$ cat config.mk
export PLATFORM = ihp-sg13g2
export DESIGN_NAME = mc_muldiv_unit
export DESIGN_NICKNAME = d
export VERILOG_FILES = /design/src/rtl/mc_muldiv_unit.sv
export SDC_FILE = /design/constraint.sdc
export NUM_CORES = 1
export LEC_CHECK = 0
export ABC_AREA = 1
export BUFFER_PORTS_ARGS = -buffer_cell sg13g2_buf_2
export CORE_ASPECT_RATIO = 0.8
export CORE_MARGIN = 20
export CORE_UTILIZATION = 48
export DETAILED_ROUTE_END_ITERATION = 12
export PLACE_DENSITY = 0.69
export REMOVE_ABC_BUFFERS = 1
export SLEW_MARGIN = 30
export SYNTH_ARGS = -nofsm -noshare
export SYNTH_HDL_FRONTEND = slang
export SYNTH_SLANG_ARGS = --single-unit
$ cat constraint.sdc
create_clock -name i_clk -period 3.3 [get_ports i_clk]
set_input_delay 0.33 -clock i_clk [delete_from_list [all_inputs] [get_ports i_clk]]
set_output_delay 0.33 -clock i_clk [all_outputs]
set_load 0.02 [all_outputs]
$ cat src/rtl/mc_muldiv_unit.sv
// ---------------------------------------------------------------------------
// mc_muldiv_unit
// Iterative multiply/divide unit with HI/LO result registers for the
// multicycle datapath. One result bit per cycle through a shared
// shift-add (multiply) / restoring-subtract (divide) engine.
//
// Optional feature macro: MC_MULDIV_SIGNED_EN
//   defined   : op[1] selects signed MULT/DIV (abs on entry, sign fix-up on exit)
//   undefined : op[1] ignored, all ops unsigned, no abs/negate logic built
//
// Ports
//   i_clk          clock, rising edge
//   i_rst_n        asynchronous active-low reset
//   i_start        issue request, sampled only while o_busy==0
//   i_op           00 MULTU, 01 DIVU, 10 MULT, 11 DIV
//   i_src_a        multiplicand / dividend
//   i_src_b        multiplier / divisor
//   o_busy         operation in flight
//   o_done         one-cycle pulse, o_hi/o_lo valid from this cycle
//   o_div_by_zero  sticky flag for the last op, cleared on next accepted start
//   o_hi           MULT: product upper half; DIV: remainder
//   o_lo           MULT: product lower half; DIV: quotient
// ---------------------------------------------------------------------------
module mc_muldiv_unit #(
  parameter int unsigned WIDTH = 32
) (
  input  logic             i_clk,
  input  logic             i_rst_n,
  input  logic             i_start,
  input  logic [1:0]       i_op,
  input  logic [WIDTH-1:0] i_src_a,
  input  logic [WIDTH-1:0] i_src_b,
  output logic             o_busy,
  output logic             o_done,
  output logic             o_div_by_zero,
  output logic [WIDTH-1:0] o_hi,
  output logic [WIDTH-1:0] o_lo
);

  localparam int unsigned CW   = $clog2(WIDTH + 1);
  localparam int unsigned AW   = 2 * WIDTH;
  localparam logic [CW-1:0] LAST = CW'(WIDTH - 1);

  typedef enum logic [1:0] {
    S_IDLE = 2'd0,
    S_RUN  = 2'd1,
    S_FIX  = 2'd2
  } state_t;

  state_t           r_state, w_state_nxt;
  logic [CW-1:0]    r_count, w_count_nxt;
  logic             r_is_div, w_is_div_nxt;
  logic             r_zero, w_zero_nxt;
  logic             r_neg_res, w_neg_res_nxt;
  logic             r_neg_rem, w_neg_rem_nxt;
  // Multiply: {partial product, multiplier}. Divide: lower half is dividend/quotient.
  logic [AW-1:0]    r_acc, w_acc_nxt;
  // Working remainder for restoring division.
  logic [WIDTH:0]   r_rem, w_rem_nxt;
  // Multiplicand magnitude (multiply) or divisor magnitude (divide).
  logic [WIDTH-1:0] r_opnd, w_opnd_nxt;
  logic             r_busy, w_busy_nxt;
  logic             r_done, w_done_nxt;
  logic             r_dbz, w_dbz_nxt;
  logic [WIDTH-1:0] r_hi, w_hi_nxt;
  logic [WIDTH-1:0] r_lo, w_lo_nxt;

  logic             w_a_neg, w_b_neg;
  logic [WIDTH-1:0] w_a_mag, w_b_mag;
  logic [AW-1:0]    w_prod_fix;
  logic [WIDTH-1:0] w_quo_fix, w_rem_fix;

  logic [WIDTH:0]   w_sum;
  logic [WIDTH+1:0] w_shift;
  logic             w_ge;

  // Operand conditioning on entry and sign fix-up on exit.
`ifdef MC_MULDIV_SIGNED_EN
  assign w_a_neg    = i_op[1] & i_src_a[WIDTH-1];
  assign w_b_neg    = i_op[1] & i_src_b[WIDTH-1];
  assign w_a_mag    = w_a_neg ? (WIDTH'(0) - i_src_a) : i_src_a;
  assign w_b_mag    = w_b_neg ? (WIDTH'(0) - i_src_b) : i_src_b;
  assign w_prod_fix = r_neg_res ? (AW'(0) - r_acc) : r_acc;
  assign w_quo_fix  = r_neg_res ? (WIDTH'(0) - r_acc[WIDTH-1:0]) : r_acc[WIDTH-1:0];
  assign w_rem_fix  = r_neg_rem ? (WIDTH'(0) - r_rem[WIDTH-1:0]) : r_rem[WIDTH-1:0];
`else
  logic [2:0] w_unused_sig;
  assign w_a_neg      = 1'b0;
  assign w_b_neg      = 1'b0;
  assign w_a_mag      = i_src_a;
  assign w_b_mag      = i_src_b;
  assign w_prod_fix   = r_acc;
  assign w_quo_fix    = r_acc[WIDTH-1:0];
  assign w_rem_fix    = r_rem[WIDTH-1:0];
  assign w_unused_sig = {i_op[1], r_neg_res, r_neg_rem};
`endif

  // Shift-add step: add multiplicand into the upper half when multiplier LSB is set.
  assign w_sum = {1'b0, r_acc[AW-1:WIDTH]} + {1'b0, (r_acc[0] ? r_opnd : WIDTH'(0))};

  // Restoring-subtract step: bring down the next dividend bit, MSB first.
  assign w_shift = {r_rem, r_acc[WIDTH-1]};
  assign w_ge    = (w_shift >= {2'b00, r_opnd});

  // Next-state and datapath control.
  always_comb begin
    w_state_nxt   = r_state;
    w_count_nxt   = r_count;
    w_is_div_nxt  = r_is_div;
    w_zero_nxt    = r_zero;
    w_neg_res_nxt = r_neg_res;
    w_neg_rem_nxt = r_neg_rem;
    w_acc_nxt     = r_acc;
    w_rem_nxt     = r_rem;
    w_opnd_nxt    = r_opnd;
    w_busy_nxt    = r_busy;
    w_done_nxt    = 1'b0;
    w_dbz_nxt     = r_dbz;
    w_hi_nxt      = r_hi;
    w_lo_nxt      = r_lo;

    unique case (r_state)
      S_IDLE: begin
        if (i_start) begin
          w_busy_nxt    = 1'b1;
          w_dbz_nxt     = 1'b0;
          w_is_div_nxt  = i_op[0];
          w_neg_res_nxt = w_a_neg ^ w_b_neg;
          w_neg_rem_nxt = w_a_neg;
          w_rem_nxt     = '0;
          if (i_op[0] && (i_src_b == '0)) begin
            // Raw dividend is kept for HI; one wait cycle in FIX gives the two-cycle latency.
            w_state_nxt = S_FIX;
            w_zero_nxt  = 1'b1;
            w_count_nxt = CW'(1);
            w_acc_nxt   = {WIDTH'(0), i_src_a};
            w_opnd_nxt  = '0;
          end else begin
            w_state_nxt = S_RUN;
            w_zero_nxt  = 1'b0;
            w_count_nxt = '0;
            if (i_op[0]) begin
              w_acc_nxt  = {WIDTH'(0), w_a_mag};
              w_opnd_nxt = w_b_mag;
            end else begin
              w_acc_nxt  = {WIDTH'(0), w_b_mag};
              w_opnd_nxt = w_a_mag;
            end
          end
        end
      end

      S_RUN: begin
        if (r_is_div) begin
          w_rem_nxt = w_ge ? (WIDTH+1)'(w_shift - {2'b00, r_opnd}) : (WIDTH+1)'(w_shift);
          w_acc_nxt = {r_acc[AW-1:WIDTH], r_acc[WIDTH-2:0], w_ge};
        end else begin
          w_acc_nxt = {w_sum, r_acc[WIDTH-1:1]};
        end
        if (r_count == LAST) begin
          w_state_nxt = S_FIX;
          w_count_nxt = '0;
        end else begin
          w_count_nxt = r_count + CW'(1);
        end
      end

      S_FIX: begin
        if (r_count != '0) begin
          w_count_nxt = r_count - CW'(1);
        end else begin
          w_state_nxt = S_IDLE;
          w_busy_nxt  = 1'b0;
          w_done_nxt  = 1'b1;
          if (r_zero) begin
            w_hi_nxt  = r_acc[WIDTH-1:0];
            w_lo_nxt  = '1;
            w_dbz_nxt = 1'b1;
          end else if (r_is_div) begin
            w_hi_nxt = w_rem_fix;
            w_lo_nxt = w_quo_fix;
          end else begin
            w_hi_nxt = w_prod_fix[AW-1:WIDTH];
            w_lo_nxt = w_prod_fix[WIDTH-1:0];
          end
        end
      end

      default: begin
        w_state_nxt = S_IDLE;
        w_busy_nxt  = 1'b0;
      end
    endcase
  end

  // State and datapath registers.
  always_ff @(posedge i_clk or negedge i_rst_n) begin
    if (!i_rst_n) begin
      r_state   <= S_IDLE;
      r_count   <= '0;
      r_is_div  <= 1'b0;
      r_zero    <= 1'b0;
      r_neg_res <= 1'b0;
      r_neg_rem <= 1'b0;
      r_acc     <= '0;
      r_rem     <= '0;
      r_opnd    <= '0;
      r_busy    <= 1'b0;
      r_done    <= 1'b0;
      r_dbz     <= 1'b0;
      r_hi      <= '0;
      r_lo      <= '0;
    end else begin
      r_state   <= w_state_nxt;
      r_count   <= w_count_nxt;
      r_is_div  <= w_is_div_nxt;
      r_zero    <= w_zero_nxt;
      r_neg_res <= w_neg_res_nxt;
      r_neg_rem <= w_neg_rem_nxt;
      r_acc     <= w_acc_nxt;
      r_rem     <= w_rem_nxt;
      r_opnd    <= w_opnd_nxt;
      r_busy    <= w_busy_nxt;
      r_done    <= w_done_nxt;
      r_dbz     <= w_dbz_nxt;
      r_hi      <= w_hi_nxt;
      r_lo      <= w_lo_nxt;
    end
  end

  assign o_busy        = r_busy;
  assign o_done        = r_done;
  assign o_div_by_zero = r_dbz;
  assign o_hi          = r_hi;
  assign o_lo          = r_lo;

endmodule

$ cat ihp-sg13g2_excerpts/config.mk
# From ihp-sg13g2/config.mk (excerpt)
# The design's config.mk overrides what is set with ?=.
export DONT_USE_CELLS += \
sg13g2_lgcp_1 \
sg13g2_sighold \
sg13g2_slgcp_1 \
sg13g2_dfrbp_2
export IO_PLACER_V ?= Metal2
export IO_PLACER_H ?= Metal3
export CORE_MARGIN ?= 17.5
export PLACE_DENSITY ?= 0.65
export MIN_ROUTING_LAYER    ?= Metal2
export MAX_ROUTING_LAYER    ?= Metal5
$ cat ihp-sg13g2_excerpts/tech.lef
# From ihp-sg13g2/lef/sg13g2_tech.lef (excerpt)
LAYER Metal2
  TYPE ROUTING ;
  DIRECTION VERTICAL ;
  PITCH 0.48 ;
  WIDTH 0.20 ;
END Metal2
LAYER Metal3
  TYPE ROUTING ;
  DIRECTION HORIZONTAL ;
  PITCH 0.42 ;
  WIDTH 0.20 ;
END Metal3
LAYER Metal4
  TYPE ROUTING ;
  DIRECTION VERTICAL ;
  PITCH 0.48 ;
  WIDTH 0.20 ;
END Metal4
LAYER Metal5
  TYPE ROUTING ;
  DIRECTION HORIZONTAL ;
  PITCH 0.42 ;
  WIDTH 0.20 ;
END Metal5
# From ihp-sg13g2/lef/sg13g2_stdcell.lef (excerpt)
SITE CoreSite
  CLASS CORE ;
  SIZE 0.48 BY 3.78 ;
END CoreSite
$ cat ihp-sg13g2_excerpts/setRC.tcl
# From ihp-sg13g2/setRC.tcl (excerpt)
# Resistance in kohm and capacitance in pF, per um of wire. Final timing uses extracted values instead.
set_layer_rc -layer Metal2 -resistance 2.53519E-03 -capacitance 1.69121E-04
set_layer_rc -layer Metal3 -resistance 1.54329E-03 -capacitance 1.82832E-04
set_layer_rc -layer Metal4 -resistance 6.31424E-04 -capacitance 1.66454E-04
set_layer_rc -layer Metal5 -resistance 6.84051E-04 -capacitance 8.57431E-05
set_wire_rc -signal -resistance 2.07259E-03 -capacitance 1.73072E-04
set_wire_rc -clock -resistance 2.48603E-03 -capacitance 1.44812E-04
$ cat ihp-sg13g2_excerpts/cells.lib
/* Excerpt of the cell library that the flow read, with its values unchanged. Cells: for some kinds
   of gate, the type with the most total area after synthesis of run 1. Some cells of the worst
   setup path after layout of run 1 are included. Some of that path's arcs have their delay table,
   with only the index points near the path's slews and loads. Other cells, attributes and tables
   are omitted. */
/* ihp-sg13g2/lib/sg13g2_stdcell_typ_1p20V_25C.lib */
library (sg13g2_stdcell_typ_1p20V_25C) {
  delay_model : table_lookup;
  capacitive_load_unit (1,pf);
  leakage_power_unit : "1pW";
  time_unit : "1ns";
  voltage_unit : "1V";
  nom_temperature : 25;
  nom_voltage : 1.2;
  operating_conditions (sg13g2_stdcell_typ_1p20V_25C) {
    process : 1;
    temperature : 25;
    voltage : 1.2;
  }
  lu_table_template (TIMING_DELAY_7x7ds1) {
    variable_1 : input_net_transition;
    variable_2 : total_output_net_capacitance;
  }
  cell (sg13g2_buf_4) {
    area : 14.5152;
    pin (X) {
      direction : "output";
      function : "A";
      max_capacitance : 1.2;
      timing () {
        related_pin : "A";
        timing_sense : positive_unate;
        timing_type : combinational;
        cell_rise (TIMING_DELAY_7x7ds1) {
          index_1 ("0.0186, 0.0966");
          index_2 ("0.001, 0.0936");
          values ( \
            "0.0708627, 0.146472", \
            "0.112562, 0.189354" \
          );
        }
      }
    }
    pin (A) {
      direction : "input";
      capacitance : 0.00370215;
      rise_capacitance : 0.0038592;
      fall_capacitance : 0.00354511;
    }
  }
  cell (sg13g2_dfrbpq_1) {
    area : 48.9888;
    cell_leakage_power : 510.516;
    pin (Q) {
      direction : "output";
      function : "IQ";
      max_capacitance : 0.3;
      timing () {
        related_pin : "CLK";
        timing_sense : non_unate;
        timing_type : rising_edge;
        cell_fall (TIMING_DELAY_7x7ds1) {
          index_1 ("0.0186, 0.0966");
          index_2 ("0.001, 0.0234");
          values ( \
            "0.154285, 0.209118", \
            "0.191894, 0.246853" \
          );
        }
      }
    }
    pin (CLK) {
      direction : "input";
      capacitance : 0.00276968;
      rise_capacitance : 0.00296935;
      fall_capacitance : 0.00253673;
    }
    pin (D) {
      direction : "input";
      capacitance : 0.00141962;
      rise_capacitance : 0.00140953;
      fall_capacitance : 0.00142972;
    }
    pin (RESET_B) {
      direction : "input";
      capacitance : 0.00508666;
      rise_capacitance : 0.00509659;
      fall_capacitance : 0.00507838;
    }
    ff (IQ,IQN) {
      clear : "RESET_B'";
      clocked_on : "CLK";
      next_state : "D";
    }
  }
  cell (sg13g2_inv_4) {
    area : 10.8864;
    pin (Y) {
      direction : "output";
      function : "!(A)";
      max_capacitance : 1.2;
      timing () {
        related_pin : "A";
        timing_sense : negative_unate;
        timing_type : combinational;
        cell_rise (TIMING_DELAY_7x7ds1) {
          index_1 ("0.0186, 0.0966");
          index_2 ("0.001, 0.0936");
          values ( \
            "0.01671, 0.0844096", \
            "0.031066, 0.126824" \
          );
        }
      }
    }
    pin (A) {
      direction : "input";
      capacitance : 0.0112211;
      rise_capacitance : 0.0114223;
      fall_capacitance : 0.0110198;
    }
  }
  cell (sg13g2_nand2_1) {
    area : 7.2576;
    cell_leakage_power : 81.2456;
    pin (Y) {
      direction : "output";
      function : "!(A*B)";
      max_capacitance : 0.3;
    }
    pin (A) {
      direction : "input";
      capacitance : 0.00288593;
      rise_capacitance : 0.00292764;
      fall_capacitance : 0.00284422;
    }
    pin (B) {
      direction : "input";
      capacitance : 0.00297812;
      rise_capacitance : 0.00309603;
      fall_capacitance : 0.0028602;
    }
  }
  cell (sg13g2_nand3_1) {
    area : 9.072;
    pin (Y) {
      direction : "output";
      function : "!(A*B*C)";
      max_capacitance : 0.3;
      timing () {
        related_pin : "A";
        timing_sense : negative_unate;
        timing_type : combinational;
        cell_rise (TIMING_DELAY_7x7ds1) {
          index_1 ("0.0186, 0.0966");
          index_2 ("0.001, 0.0234");
          values ( \
            "0.0256186, 0.0893872", \
            "0.0492942, 0.132368" \
          );
        }
      }
    }
    pin (A) {
      direction : "input";
      capacitance : 0.00287977;
      rise_capacitance : 0.00291574;
      fall_capacitance : 0.0028438;
    }
    pin (B) {
      direction : "input";
      capacitance : 0.00300949;
      rise_capacitance : 0.00311491;
      fall_capacitance : 0.00290407;
    }
    pin (C) {
      direction : "input";
      capacitance : 0.00297917;
      rise_capacitance : 0.00310025;
      fall_capacitance : 0.00285809;
    }
  }
  cell (sg13g2_nor2_1) {
    area : 7.2576;
    pin (Y) {
      direction : "output";
      function : "!(A+B)";
      max_capacitance : 0.3;
      timing () {
        related_pin : "B";
        timing_sense : negative_unate;
        timing_type : combinational;
        cell_rise (TIMING_DELAY_7x7ds1) {
          index_1 ("0.0186, 0.0966");
          index_2 ("0.001, 0.0234, 0.039");
          values ( \
            "0.0354437, 0.167884, 0.257977", \
            "0.0583183, 0.203188, 0.293381" \
          );
        }
      }
    }
    pin (A) {
      direction : "input";
      capacitance : 0.00304068;
      rise_capacitance : 0.00301218;
      fall_capacitance : 0.00306918;
    }
    pin (B) {
      direction : "input";
      capacitance : 0.00291906;
      rise_capacitance : 0.00299277;
      fall_capacitance : 0.00284534;
    }
  }
  cell (sg13g2_o21ai_1) {
    area : 9.072;
    cell_leakage_power : 126.64;
    pin (Y) {
      direction : "output";
      function : "!((A1+A2)*B1)";
      max_capacitance : 0.3;
      timing () {
        related_pin : "A2";
        timing_sense : negative_unate;
        timing_type : combinational;
        cell_rise (TIMING_DELAY_7x7ds1) {
          index_1 ("0.0186, 0.0966");
          index_2 ("0.001, 0.0234, 0.039");
          values ( \
            "0.0584838, 0.216364, 0.323736", \
            "0.0878974, 0.251992, 0.359716" \
          );
        }
      }
    }
    pin (A1) {
      direction : "input";
      capacitance : 0.00337155;
      rise_capacitance : 0.00346418;
      fall_capacitance : 0.00327892;
    }
    pin (A2) {
      direction : "input";
      capacitance : 0.0033406;
      rise_capacitance : 0.00352754;
      fall_capacitance : 0.00315366;
    }
    pin (B1) {
      direction : "input";
      capacitance : 0.00320963;
      rise_capacitance : 0.00329962;
      fall_capacitance : 0.00311964;
    }
  }
}
Word level (Yosys, flattened, before mapping). Index checks and enable logic that the tools add are counted.

Bits in registers: 206. Bits of input ports: 69. Output and inout bits: 67. Logic and storage cells: 81.

$add $sub $neg: 4. $lt $le $gt $ge: 1. Equal/unequal tests: 10. Mux-type cells: 35. Bitwise gates (word level): 2. Reduce and logical (&&, ||, !) cells: 16.

Operator list (count): $mux W32 (8); $mux W64 (2); $pmux W64 S2 (1); $mux W33 (3); $pmux W33 S2 (1); $ge A34 B32 Y1 (1); $add A32 B32 Y33 (1); $sub A33 B32 Y33 (1); $logic_not A32 Y1 (1); $mux W6 (3); $pmux W6 S3 (1); $reduce_and A3 Y1 (5); $ne A2 B2 Y1 const B (7); $mux W1 (9); $mux W2 (4); $add A6 B1 Y6 const B (1); $eq A6 B5 Y1 const B (1); $pmux W2 S3 (1); $reduce_and A2 Y1 (3); $reduce_bool A6 Y1 (1); $sub A6 B1 Y6 const B (1); $reduce_and A4 Y1 (1); $reduce_bool A2 Y1 (2); $pmux W1 S3 (1); other kinds (7) (8).

Longest topological paths before layout. Gate-level depths: netlist of run 1.

Word-level depth: 5. Depth in mapped cells: 37. Gate-level depth less buffers: 37.

Least setup slack after synthesis of run 1. No wires, ideal clock.

Path kind: register to register. From: register r_acc[31]. To: register r_rem[1]. Arrival: 2.397 ns. Data required time: 3.183 ns. Setup slack: 0.786 ns. Stages on the path, launching flop included: 36. Period minus slack after synthesis: 2.514 ns. Path through: dfrbpq_1 > buf_8 > nor2_2 > o21ai_1 > nand2_2 > nand2_2 > nand2_2 > nand3_1 > nand3_1 > nand2_2 > inv_2 > o21ai_1 > nand2_2 > o21ai_1 > nand3_1 > nand2_2 > nand2_2 > nand2_2 > nand2_2 > nand2_2 > nand3_1 > nand2_2 > nand3_1 > nand2_2 > nand3_1 > nand2_2 > nand3_1 > nand2_2 > nand2_2 > nand2_2 > buf_8 > buf_16 > nand3_1 > nand2_1 > nand2_2 > nand2_1.

Word-level cells in the longest chain between the ends: 4.

Ends and longest elaborated chain: start, declared (line 57) `logic [AW-1:0] r_acc, w_acc_nxt;`; start signal, assigned (line 220) `r_acc <= w_acc_nxt;`; $sub A33 B32 Y33 / $ge A34 B32 Y1 (equally long branches) (line 155, 103); $mux W33 * (line 155) `w_rem_nxt = w_ge ? (WIDTH+1)'(w_shift - {2'b00, r_opnd}) : (WIDTH+1)'(w_shift);`; $mux W33 * (line 154) `if (r_is_div) begin`; $pmux W33 S2 * (line 122) `unique case (r_state)`; end signal, assigned (line 221) `r_rem <= w_rem_nxt;`; end, declared (line 59) `logic [WIDTH:0] r_rem, w_rem_nxt;`.

Mark *: on every way between the ends. The rest lies on a longest branch, timed or not. The select of a mux whose other input is x is not followed. A chain may end at the register's enable or synchronous reset.

Worst setup path in the final report of run 1.
From: register r_opnd[0]. To: register r_rem[28].

Word-level cells in the longest chain between the ends: 4.

Ends and longest elaborated chain: start, declared (line 61) `logic [WIDTH-1:0] r_opnd, w_opnd_nxt;`; start signal, assigned (line 222) `r_opnd <= w_opnd_nxt;`; $sub A33 B32 Y33 / $ge A34 B32 Y1 (equally long branches) (line 155, 103); $mux W33 * (line 155); $mux W33 * (line 154); $pmux W33 S2 * (line 122).

Marks and branches as above.

The excerpt's cells in the synthesized netlist of run 1.
Instances and area: dfrbpq_1 (count 206, total area 10091.7 um^2); nand2_1 (count 455, total area 3302.2 um^2); o21ai_1 (count 273, total area 2476.7 um^2); nand3_1 (count 127, total area 1152.1 um^2); nor2_1 (count 152, total area 1103.2 um^2); buf_4 (count 6, total area 87.1 um^2); inv_4 (count 1, total area 10.9 um^2); types not in the excerpt (26) (count 775, total area 7099.6 um^2); total (count 1995, total area 25323.5 um^2).

Slew, load and delay along the final worst setup path of run 1. Loads are pin plus wire capacitance. Wire resistance can move a delay away from a plain table lookup.

Path kind: register to register. Clock arrival at the launching flip-flop: 0.3010 ns.

Arc by arc: dfrbpq_1 (arc CLK -> Q, edges rise -> fall, input wire delay 0.0000 ns, input slew 0.0265 ns, fanout 3, output load 0.0215 pF, cell delay 0.2083 ns); inv_4 (arc A -> Y, edges fall -> rise, input wire delay 0.0002 ns, input slew 0.0736 ns, fanout 4, output load 0.0226 pF, cell delay 0.0471 ns); nor2_2 (arc B -> Y, edges rise -> fall, input wire delay 0.0002 ns, input slew 0.0384 ns, fanout 2, output load 0.0105 pF, cell delay 0.0385 ns); o21ai_1 (arc A2 -> Y, edges fall -> rise, input wire delay 0.0001 ns, input slew 0.0352 ns, fanout 2, output load 0.0126 pF, cell delay 0.1474 ns); nand2_2 (arc A -> Y, edges rise -> fall, input wire delay 0.0001 ns, input slew 0.1547 ns, fanout 1, output load 0.0071 pF, cell delay 0.0761 ns); nand2_2 (arc A -> Y, edges fall -> rise, input wire delay 0.0001 ns, input slew 0.0549 ns, fanout 2, output load 0.0133 pF, cell delay 0.0498 ns); nand2_2 (arc A -> Y, edges rise -> fall, input wire delay 0.0001 ns, input slew 0.0456 ns, fanout 2, output load 0.0094 pF, cell delay 0.0548 ns); nand3_1 (arc A -> Y, edges fall -> rise, input wire delay 0.0001 ns, input slew 0.0529 ns, fanout 2, output load 0.0070 pF, cell delay 0.0555 ns); nand3_1 (arc A -> Y, edges rise -> fall, input wire delay 0.0000 ns, input slew 0.0550 ns, fanout 2, output load 0.0100 pF, cell delay 0.1124 ns); nand2_2 (arc A -> Y, edges fall -> rise, input wire delay 0.0001 ns, input slew 0.1058 ns, fanout 2, output load 0.0119 pF, cell delay 0.0622 ns); inv_2 (arc A -> Y, edges rise -> fall, input wire delay 0.0001 ns, input slew 0.0493 ns, fanout 1, output load 0.0036 pF, cell delay 0.0277 ns); o21ai_1 (arc A2 -> Y, edges fall -> rise, input wire delay 0.0000 ns, input slew 0.0171 ns, fanout 1, output load 0.0076 pF, cell delay 0.1047 ns); [... 12 more ...]; nand3_1 (arc A -> Y, edges rise -> fall, input wire delay 0.0001 ns, input slew 0.0469 ns, fanout 1, output load 0.0066 pF, cell delay 0.0883 ns); nand2_2 (arc A -> Y, edges fall -> rise, input wire delay 0.0000 ns, input slew 0.0802 ns, fanout 3, output load 0.0140 pF, cell delay 0.0592 ns); nand3_1 (arc A -> Y, edges rise -> fall, input wire delay 0.0001 ns, input slew 0.0493 ns, fanout 2, output load 0.0190 pF, cell delay 0.1668 ns); nand2_2 (arc A -> Y, edges fall -> rise, input wire delay 0.0004 ns, input slew 0.1831 ns, fanout 3, output load 0.0155 pF, cell delay 0.0856 ns); nand2_2 (arc A -> Y, edges rise -> fall, input wire delay 0.0002 ns, input slew 0.0679 ns, fanout 3, output load 0.0134 pF, cell delay 0.0717 ns); nand2_2 (arc A -> Y, edges fall -> rise, input wire delay 0.0001 ns, input slew 0.0582 ns, fanout 2, output load 0.0196 pF, cell delay 0.0618 ns); buf_8 (arc A -> X, edges rise -> rise, input wire delay 0.0001 ns, input slew 0.0650 ns, fanout 5, output load 0.0333 pF, cell delay 0.0909 ns); buf_4 (arc A -> X, edges rise -> rise, input wire delay 0.0010 ns, input slew 0.0310 ns, fanout 8, output load 0.0608 pF, cell delay 0.1258 ns); nand2_2 (arc A -> Y, edges rise -> fall, input wire delay 0.0012 ns, input slew 0.0752 ns, fanout 2, output load 0.0077 pF, cell delay 0.0599 ns); nor2_1 (arc A -> Y, edges fall -> rise, input wire delay 0.0000 ns, input slew 0.0580 ns, fanout 1, output load 0.0048 pF, cell delay 0.0766 ns); nor2_1 (arc A -> Y, edges rise -> fall, input wire delay 0.0000 ns, input slew 0.0614 ns, fanout 1, output load 0.0040 pF, cell delay 0.0479 ns); nor2_1 (arc B -> Y, edges fall -> rise, input wire delay 0.0000 ns, input slew 0.0310 ns, fanout 1, output load 0.0017 pF, cell delay 0.0431 ns).

Arrival: 3.2281 ns. Data required time: 3.4849 ns. Setup slack: 0.2568 ns.

==> metrics.md, run 1 <==
| Metric | Value |
|---|---|
| Run status | finished clean |
| Leakage | 1600 nW |
| Crit Path Max Fanout | 8 |
| Delay of the slowest cell on the worst path | 210 ps |
| Floorplan die height | 245 um |
| Detailed-routing iteration count for the pre-antenna-repair pass | 5 |
| CTS H-tree lvls | 2 |
| Quantity of hold-fixing buffers added after cts | 0 |
| Number of antenna cells inserted | 0 |
| Inserted tap cell count | 0 |
| Type of element capturing the critical path | flop |
| Metal2 track demand over resource in global routing | 23.6% |
| Number of top-level pins | 136 |
| Startpoint types | flop |
| Netlist cell types | 33 |
| Via count of the routed design | 13,600 |
| Final critical-path required period | 3040 ps |
| Share of layout cells above drive strength 1 | 12.7% |
| # Max-Cap Violations | 0 |
| Number of warning messages in the yosys log | 1 |
| Starting density of the core | 49.3% |
| Final sum of negative setup slack | 0 ps |
| Worst slew pin tran | 448 ps |
| Req. time, crit path | 3480 ps |
| Via-to-Cell Ratio | 6.13 |
| Flops & latches, synth | 206 |
| Final period utilization | 92.2% |
| Worst path most repeated cell | sg13g2_nand2_2 |
| Final-stage net count | 2,293 |
| Number of buffers and inverters on the critical path | 4 |
| Synth Area per Inst | 12.7 um2 |
| Violation count after the first detailed-route iteration | 723 |
| Max Slew Vio Count | 0 |
| Routability congestion estimate | 0.524 |
| Fmax achieved | 0.329 GHz |
| Worst relative slew slack | 82.1% |
| Kind of critical path | reg -> reg |
| Total die area | 72,900 um2 |
| Storage cell area | 10,100 um2 |
| Critical path's slowest cell | sg13g2_dfrbpq_1 |
| Final-report setup violation count | 0 |
| Clock buffer count from CTS | 31 |
| Metal4 usage | 0.210% |
| Per-cell routed wire length | 26.2 um |
| Global route overflow | 0 |
| Sequential area share after synthesis | 39.9% |
| DRC violation count after routing | 0 |
| Fill count | 3,002 |
| Layout overhead on the synthesized area | 10.4% |
| Post-Syn Instances | 1,995 |
| Pin count of the biggest net entering global routing | 9 |
| Worst VDD drop | 3480 uV |
| Clock edge transition at the registers on the reported setup and hold paths | 30 ps |
| Number of failing hold endpoints at the final stage | 0 |
| Total wirelength of the detailed-routed design | 58.2 mm |
| Multi-input combinational cell area | 12,500 um2 |
| Post-layout power | 5.53 mW |
| Number of core rows | 53 |
| Pwr dens | 198 nW/um2 |
| Gate family responsible for the most delay along the worst path | simple AND/OR/NAND/NOR gates |
| Gr usage total | 10.1% |
| DIE WIDTH | 297 um |
| Worst min path class | reg -> reg |
| Clock insertion delay at the later pin of the skew report | 300 ps |
| Cell area after synthesis | 25,300 um2 |
| Input/output buffers | 134 |
| Busiest layer in global routing | Metal2 |
| Clock sink count | 206 |
| Post-detail-place hpwl | 47.2 mm |
| Maximum buffer depth of the clock tree | 3 |
| Core ar. | 51,400 um2 |
| Maximum clock skew at final layout | 4.41 ps |
| CP Data Arrival Time | 3230 ps |
| Max-fanout violation count | 0 |
| Metal3 capacity usage during global routing | 17.3% |
| CTS tree | built |
| Global-route wire length before repair | 89.2 mm |
| Clock Root Buffer | sg13g2_buf_8 |
| Post-detailed-route count of antenna-violating nets | 0 |
| Antenna violations before repair | 0 |
| Vias in the first global route | 13,400 |
==> per-layer routing <==
layer	wire length [um]	part of all wire, %
Metal5	58	0.10
Metal4	2250	3.9
Metal3	27200	47
Metal2	28700	49
==> Yosys cell counts, drive strengths merged <==
library cell | instances | share of area (%)
nand2 | 519 | 16
o21ai | 273 | 9.8
inv | 221 | 4.9
dfrbpq | 206 | 40
nor2 | 158 | 4.6
buf | 131 | 5.8
nand3 | 127 | 4.5
a21oi | 88 | 3.2
nand2b | 55 | 2.2
nor2b | 54 | 1.9
a22oi | 51 | 2.2
nor3 | 42 | 1.5
xnor2 | 28 | 1.6
xor2 | 12 | 0.69
nor4 | 8 | 0.34
nand3b | 7 | 0.35
nand4 | 7 | 0.30
a221oi | 3 | 0.17
and2 | 3 | 0.11
a21o | 2 | 0.10
==> stage by stage <==
stage	utilization (%)	cells	hold WS [ps]	worst slack (ps)	cell area, um2
global placement	51.5	2185	277	245	26500
finish	54.4	2225	285	257	27900
CTS	54.2	2219	265	153	27900
global route	54.4	2225	287	-8.91	27900
detailed placement	51.5	2185	281	184	26500
floorplan	-	1864	264	-1280	23900
==> registers in the layout, summed over array words and instances, names as in the netlist <==
register and cells:
r_acc 64, r_rem 33, o_hi 32, o_lo 32, r_opnd 32, r_count 6
r_state 2, o_busy 1, o_div_by_zero 1, o_done 1, r_is_div 1, r_zero 1
==> layout by cell type (no fill, tap or decap), drive strengths merged <==
cell and n:
a22oi 51, xnor2 28, buf 360, a21o 2
nor4 8, xor2 12, nor2 158, nor2b 54
a221oi 3, nand4 7, o21ai 273, a21oi 88
dfrbpq 206, nand3b 7, and2 3, inv 222
nand2b 55, nand2 519, nand3 127, nor3 42
==> worst reg2reg max path: cells and delay by family, from the launching register on <==
| family | cells | stage delay [ps] |
|---|---|---|
| AOI/OAI and AO/OA | 3 | 410 |
| and+or+nand+nor | 28 | 2030 |
| buffers and inverters | 4 | 300 |
| DFF | 1 | 210 |
==> layout make-up <==
cell class	instances	share of cell area, %
multi-input combinational	1437	44.8
inverter	221	4.46
clock buffer	33	4.97
timing repair buffer	327	9.61
sequential	206	36.1
clock inverter	1	0.0260
==> power by group <==
part	internal (mW)	total, mW	switching, mW
registers	3.20	3.20	0
logic	0.0852	0.238	0.152
clock network	1.34	2.09	0.755
==> final timing paths <==
kind,start,end,slack [ps],cells past startpoint
min,o_hi[1],o_hi[1],290,2
min in group asynchronous,i_rst_n,r_acc[57],470,2
max,r_opnd[0],r_rem[28],260,35
min reg2reg,o_hi[1],o_hi[1],290,2
max reg2reg,r_opnd[0],r_rem[28],260,35
max in group asynchronous,i_rst_n,o_lo[10],2030,5
==> cells by family (layout without fill, tap and decap cells) <==
family          count (synthesis)  after routing  synth area share [%]
simple gates                  980            980                  31.7
compound gates                417            417                  15.4
buf+inv                       352            582                  10.7
flops                         206            206                  39.9
xor+xnor                       40             40                  2.29
==> what timing repair did <==
| action | in CTS | in global routing |
|---|---|---|
| setup endpoints to repair | 0 | 32 |
| setup buffers | 0 | 6 |
| gates resized for setup | 0 | 12 |
Power figures use the tool's default switching activity.
==> inputs of run 2 (changes only) <==
PLACE_DENSITY = 0.67   (was 0.69)
==> metrics.md, run 2 (synthesis results as in run 1) <==
| Metric | Value |
|---|---|
| Clock sink count | 206 |
| Final critical-path required period | 3080 ps |
| Quantity of hold-fixing buffers added after cts | 0 |
| Global-route wire length before repair | 89.5 mm |
| Via-to-Cell Ratio | 6.12 |
| Worst VDD drop | 8780 uV |
| Floorplan die height | 245 um |
| Final period utilization | 93.4% |
| Pwr dens | 198 nW/um2 |
| CP Data Arrival Time | 3270 ps |
| Total wirelength of the detailed-routed design | 58.6 mm |
| Worst setup path end | r_rem[17] |
| Fill count | 3,055 |
| DRC violation count after routing | 0 |
| Req. time, crit path | 3490 ps |
| Gr usage total | 10.2% |
| Layout overhead on the synthesized area | 10.2% |
| Metal4 layer wire length in the routed design | 1.82 mm |
| Source of the worst register-to-register timing path | r_opnd[0] |
| Clock insertion delay at the later pin of the skew report | 310 ps |
| Routability congestion estimate | 0.518 |
| Number of failing hold endpoints at the final stage | 0 |
| Maximum buffer depth of the clock tree | 3 |
| Placement Cell Area | 26,500 um2 |
| Per-cell routed wire length | 26.3 um |
| Max Slew Vio Count | 0 |
| Number of top-level pins | 136 |
| Inserted tap cell count | 0 |
| Max-fanout violation count | 0 |
| Core ar. | 51,400 um2 |
| CTS H-tree lvls | 2 |
| Post-layout power | 5.53 mW |
| Post-detailed-route count of antenna-violating nets | 0 |
| Starting density of the core | 49.3% |
| Number of core rows | 53 |
| Capture point of the worst reg-to-reg path | r_rem[17] |
| Input/output buffers | 134 |
| Critical path's slowest cell | sg13g2_dfrbpq_1 |
| Hold depth | 2 |
| Worst min path class | reg -> reg |
| Post-route design area | 27,900 um2 |
| Final-stage net count | 2,293 |
| Commonest cells after routing, fill and taps aside | sg13g2_nand2_1 (455), sg13g2_o21ai_1 (273), sg13g2_inv_1 (205) |
| Share of layout cells above drive strength 1 | 12.5% |
| Total die area | 72,900 um2 |
| DIE WIDTH | 297 um |
| Post-detail-place hpwl | 47.6 mm |
| Fmax achieved | 0.325 GHz |
| Metal3 wirelength from detailed routing | 27.4 mm |
| Worst slew pin tran | 491 ps |
| Violation count after the first detailed-route iteration | 719 |
| Kind of critical path | reg -> reg |
| Worst relative slew slack | 80.4% |
| Storage cell area | 10,100 um2 |
| Commonest non-fill, non-tap cell in the layout | sg13g2_nand2_1 |
| CTS tree | built |
| Crit Path Max Fanout | 8 |
| Number of antenna cells inserted | 0 |
| Startpoint types | flop |
| Largest register by flop count | r_acc |
| Detailed-routing iteration count for the pre-antenna-repair pass | 5 |
| # Max-Cap Violations | 0 |
| Antenna violations before repair | 0 |
| Global route overflow | 0 |
| Number of flip-flops in the largest register | 64 |
| Final-report setup violation count | 0 |
| Via count of the routed design | 13,600 |
| Regs by FF count | r_acc (64), r_rem (33) |
| Clock Root Buffer | sg13g2_buf_8 |
| Reg2reg setup slack | 220 ps |
| Leakage | 1590 nW |
| Pin count of the biggest net entering global routing | 9 |
| Vias in the first global route | 13,400 |
| Type of element capturing the critical path | flop |
| Worst path most repeated cell | sg13g2_nand2_2 |
| Multi-input combinational cell area | 12,500 um2 |
| Delay of the slowest cell on the worst path | 210 ps |
| Maximum clock skew at final layout | 14.1 ps |
| Run status | finished clean |
| Cell count of the worst reg-to-reg path | 36 |
| Clock buffer count from CTS | 31 |
| Launching instance or port of the critical path | r_opnd[0] |
| Clock edge transition at the registers on the reported setup and hold paths | 30 ps |
| Metal2 WL | 29.4 mm |
run 2: stage by stage:
| stage | setup slack (ps) | hold WS [ps] | std cells | TNS (ps) | utilization [%] |
|---|---|---|---|---|---|
| after floorplan | -1280 | 264 | 1864 | -54860 | - |
| after global placement | 293 | 278 | 2187 | 0 | 51.5 |
| after detailed placement | 188 | 280 | 2187 | 0 | 51.5 |
| after CTS | 171 | 261 | 2221 | 0 | 54.3 |
| after global routing | -17.5 | 272 | 2225 | -98.8 | 54.4 |
| final | 219 | 286 | 2225 | 0 | 54.4 |
run 2: cell type report:
class                   instances  area share (%)
clock inverters                 1          0.0260
clock buffers                  33            4.97
flip-flops and latches        206            36.2
inverters                     221            4.47
repair buffers                327            9.52
multi-input cells            1437            44.8
run 2: power breakdown:
| group | internal (mW) | switching (mW) | total [mW] |
|---|---|---|---|
| logic | 0.0860 | 0.152 | 0.238 |
| clock network | 1.34 | 0.758 | 2.10 |
| registers | 3.20 | 0 | 3.20 |
| total | 4.62 | 0.910 | 5.53 |
run 2: how the worst min path moves through the flow:
stage                     from   endpoint
finish                o_lo[27]   o_lo[27]
global route        i_src_b[1]  r_opnd[1]
CTS                 i_src_b[7]  r_opnd[7]
detailed placement     o_lo[5]    o_lo[5]
global placement       o_lo[2]    o_lo[2]
floorplan           r_count[5]     o_done
run 2: repair_timing:
item                                    in CTS  in global routing
endpoints found under the setup margin       0                 29
resized for setup                            0                  7
setup buffers                                0                  4
run 2: metal layers:
metal / vias to the layer above / GRT usage [%] / share of wire (%)
Metal5: - / 0 / 0.031
Metal2: 6272 / 24.0 / 50
Metal4: 2 / 0.0233 / 3.1
Metal1: 7043 / - / -
Metal3: 309 / 17.3 / 47
run 2: worst max-delay path, delay by kind of cell (launching register included):
kind / cells / cell delay [ps]
AOI/OAI and AO/OA: 3 / 380
and+or+nand+nor: 28 / 1950
DFF: 1 / 210
buffers and inverters: 5 / 440
==> inputs of run 3 (changes only) <==
REMOVE_ABC_BUFFERS = not set   (was 1)
==> metrics.md, run 3 (synthesis results as in run 1) <==
| Metric | Value |
|---|---|
| Share of layout cells above drive strength 1 | 12.5% |
| Fmax achieved | 0.335 GHz |
| Inserted tap cell count | 0 |
| Post-detail-place hpwl | 47.2 mm |
| Pwr dens | 198 nW/um2 |
| End point of the most critical hold path | o_lo[7] |
| Unrepaired setup endpoints after global routing | no |
| Type of element capturing the critical path | flop |
| Clock Root Buffer | sg13g2_buf_8 |
| Vias in the first global route | 13,600 |
| Final sum of negative setup slack | 0 ps |
| Cell count of the worst reg-to-reg path | 34 |
| Delay of the slowest cell on the worst path | 200 ps |
| Quantity of hold-fixing buffers added after cts | 0 |
| Worst slew pin tran | 514 ps |
| Via count of the routed design | 13,600 |
| Startpoint types | flop |
| Worst VDD drop | 9970 uV |
| DIE WIDTH | 297 um |
| Global-route wire length before repair | 89.5 mm |
| Clock sink count | 206 |
| Hold depth | 2 |
| Maximum buffer depth of the clock tree | 3 |
| Number of failing hold endpoints at the final stage | 0 |
| Clk network pwr share | 38.0% |
| Source of the worst register-to-register timing path | r_opnd[0] |
| Post-synthesis net count | 2,064 |
| Metal3 wirelength from detailed routing | 26.7 mm |
| Floorplan die height | 245 um |
| Max-fanout violation count | 0 |
| Worst relative slew slack | 79.5% |
| Worst min path class | reg -> reg |
| Int Power | 4.62 mW |
| Post-detailed-route count of antenna-violating nets | 0 |
| Antenna violations before repair | 0 |
| Final-report setup violation count | 0 |
| Number of flip-flops in the largest register | 64 |
| # Max-Cap Violations | 0 |
| Crit Path Max Fanout | 6 |
| Clock edge transition at the registers on the reported setup and hold paths | 30 ps |
| Max Slew Vio Count | 0 |
| Maximum clock skew at final layout | 13.6 ps |
| CTS tree | built |
| Via-to-Cell Ratio | 6.11 |
| Kind of critical path | reg -> reg |
| Gr usage total | 10.2% |
| Metal4 layer wire length in the routed design | 2.28 mm |
| Number of core rows | 53 |
| Number of top-level pins | 136 |
| Layout overhead on the synthesized area | 10.6% |
| Input/output buffers | 134 |
| Per-cell routed wire length | 26.2 um |
| Starting density of the core | 49.3% |
| Detailed-routing iteration count for the pre-antenna-repair pass | 5 |
| DRC violation count after routing | 0 |
| Regs by FF count | r_acc (64), r_rem (33) |
| Hold slack | 288 ps |
| Clock insertion delay at the later pin of the skew report | 320 ps |
| Final critical-path required period | 2990 ps |
| Combinational share of power | 4.2% |
| Req. time, crit path | 3490 ps |
| Clock buffer count from CTS | 31 |
| Number of antenna cells inserted | 0 |
| Metal2 WL | 29.4 mm |
| Routability congestion estimate | 0.543 |
| Global route overflow | 0 |
| Commonest cells after routing, fill and taps aside | sg13g2_nand2_1 (455), sg13g2_o21ai_1 (273), sg13g2_inv_1 (205) |
| Violation count after the first detailed-route iteration | 737 |
| Total wirelength of the detailed-routed design | 58.5 mm |
| Run status | finished clean |
| Critical path's slowest cell | sg13g2_dfrbpq_2 |
| Total die area | 72,900 um2 |
| CTS H-tree lvls | 2 |
| Worst path most repeated cell | sg13g2_nand2_2 |
| Switching power | 914 uW |
| Reg2reg setup slack | 310 ps |
| Capture point of the worst reg-to-reg path | r_rem[29] |
| Sw Share | 16.5% |
| Commonest non-fill, non-tap cell in the layout | sg13g2_nand2_1 |
| Final period utilization | 90.5% |
| Leakage | 1600 nW |
| Largest register by flop count | r_acc |
| Final-stage net count | 2,301 |
| Sequential cell fraction of total power | 57.8% |
| Pin count of the biggest net entering global routing | 9 |
| Startpoint of the worst hold path | o_lo[7] |
| Core ar. | 51,400 um2 |
| CP Data Arrival Time | 3180 ps |
-- run 3: timing repair --
action	in CTS	in global routing
setup buffers	0	15
gates resized for setup	0	10
endpoints found under the setup margin	0	33
-- run 3: worst max-delay path by stage --
stage                     startpoint   endpoint  slack, ps  cells after the start
after detailed placement   r_opnd[0]  r_rem[23]        210                     34
after global routing       r_opnd[0]   r_rem[5]        0.7                     35
final                      r_opnd[0]  r_rem[29]        310                     34
after CTS                  r_opnd[0]   r_rem[4]        220                     34
after global placement     r_opnd[0]  r_rem[25]        290                     34
after floorplan            r_acc[31]   r_rem[1]        790                     35
-- run 3: cell type report --
type                            instances  area, um2
Fill cell                            3002      23300
Sequential cell                       206      10100
Timing Repair Buffer                  335       2750
Clock buffer                           33       1390
Multi-Input combinational cell       1437      12500
Inverter                              221       1250
Clock inverter                          1       7.26
-- run 3: critical path, delay by kind of cell (launching register included) --
family / cells / cell delay [ps]
buf+inv: 4 / 260
compound gates: 3 / 350
flops: 1 / 200
simple gates: 27 / 2040
-- run 3: power by group through the flow --
stage | Clock, mW | Combinational, mW | Sequential (mW)
2_1_floorplan | 0 | 0.115 | 3.22
3_3_place_gp | 0 | 0.230 | 3.22
3_5_place_dp | 0 | 0.233 | 3.22
4_1_cts | 2.11 | 0.234 | 3.20
5_1_grt | 2.20 | 0.260 | 3.20
6_report | 2.10 | 0.235 | 3.20
-- run 3: through the flow --
step | utilization (%) | cell area (um2) | worst slack (ps) | std cells | power (mW)
finish | 54.5 | 28000 | 315 | 2233 | 5.54
global route | 54.5 | 28000 | 0.670 | 2233 | 5.66
CTS | 54.3 | 27900 | 218 | 2218 | 5.54
detailed placement | 51.6 | 26500 | 214 | 2184 | 3.46
global placement | 51.6 | 26500 | 294 | 2184 | 3.45
floorplan | - | 25300 | 786 | 1995 | 3.34
-- run 3: per-layer routing --
layer / global-route usage [%] / share of wire (%)
Metal5: 0 / 0.033
Metal4: 0 / 3.9
Metal3: 17.1 / 46
Metal2: 24.3 / 50
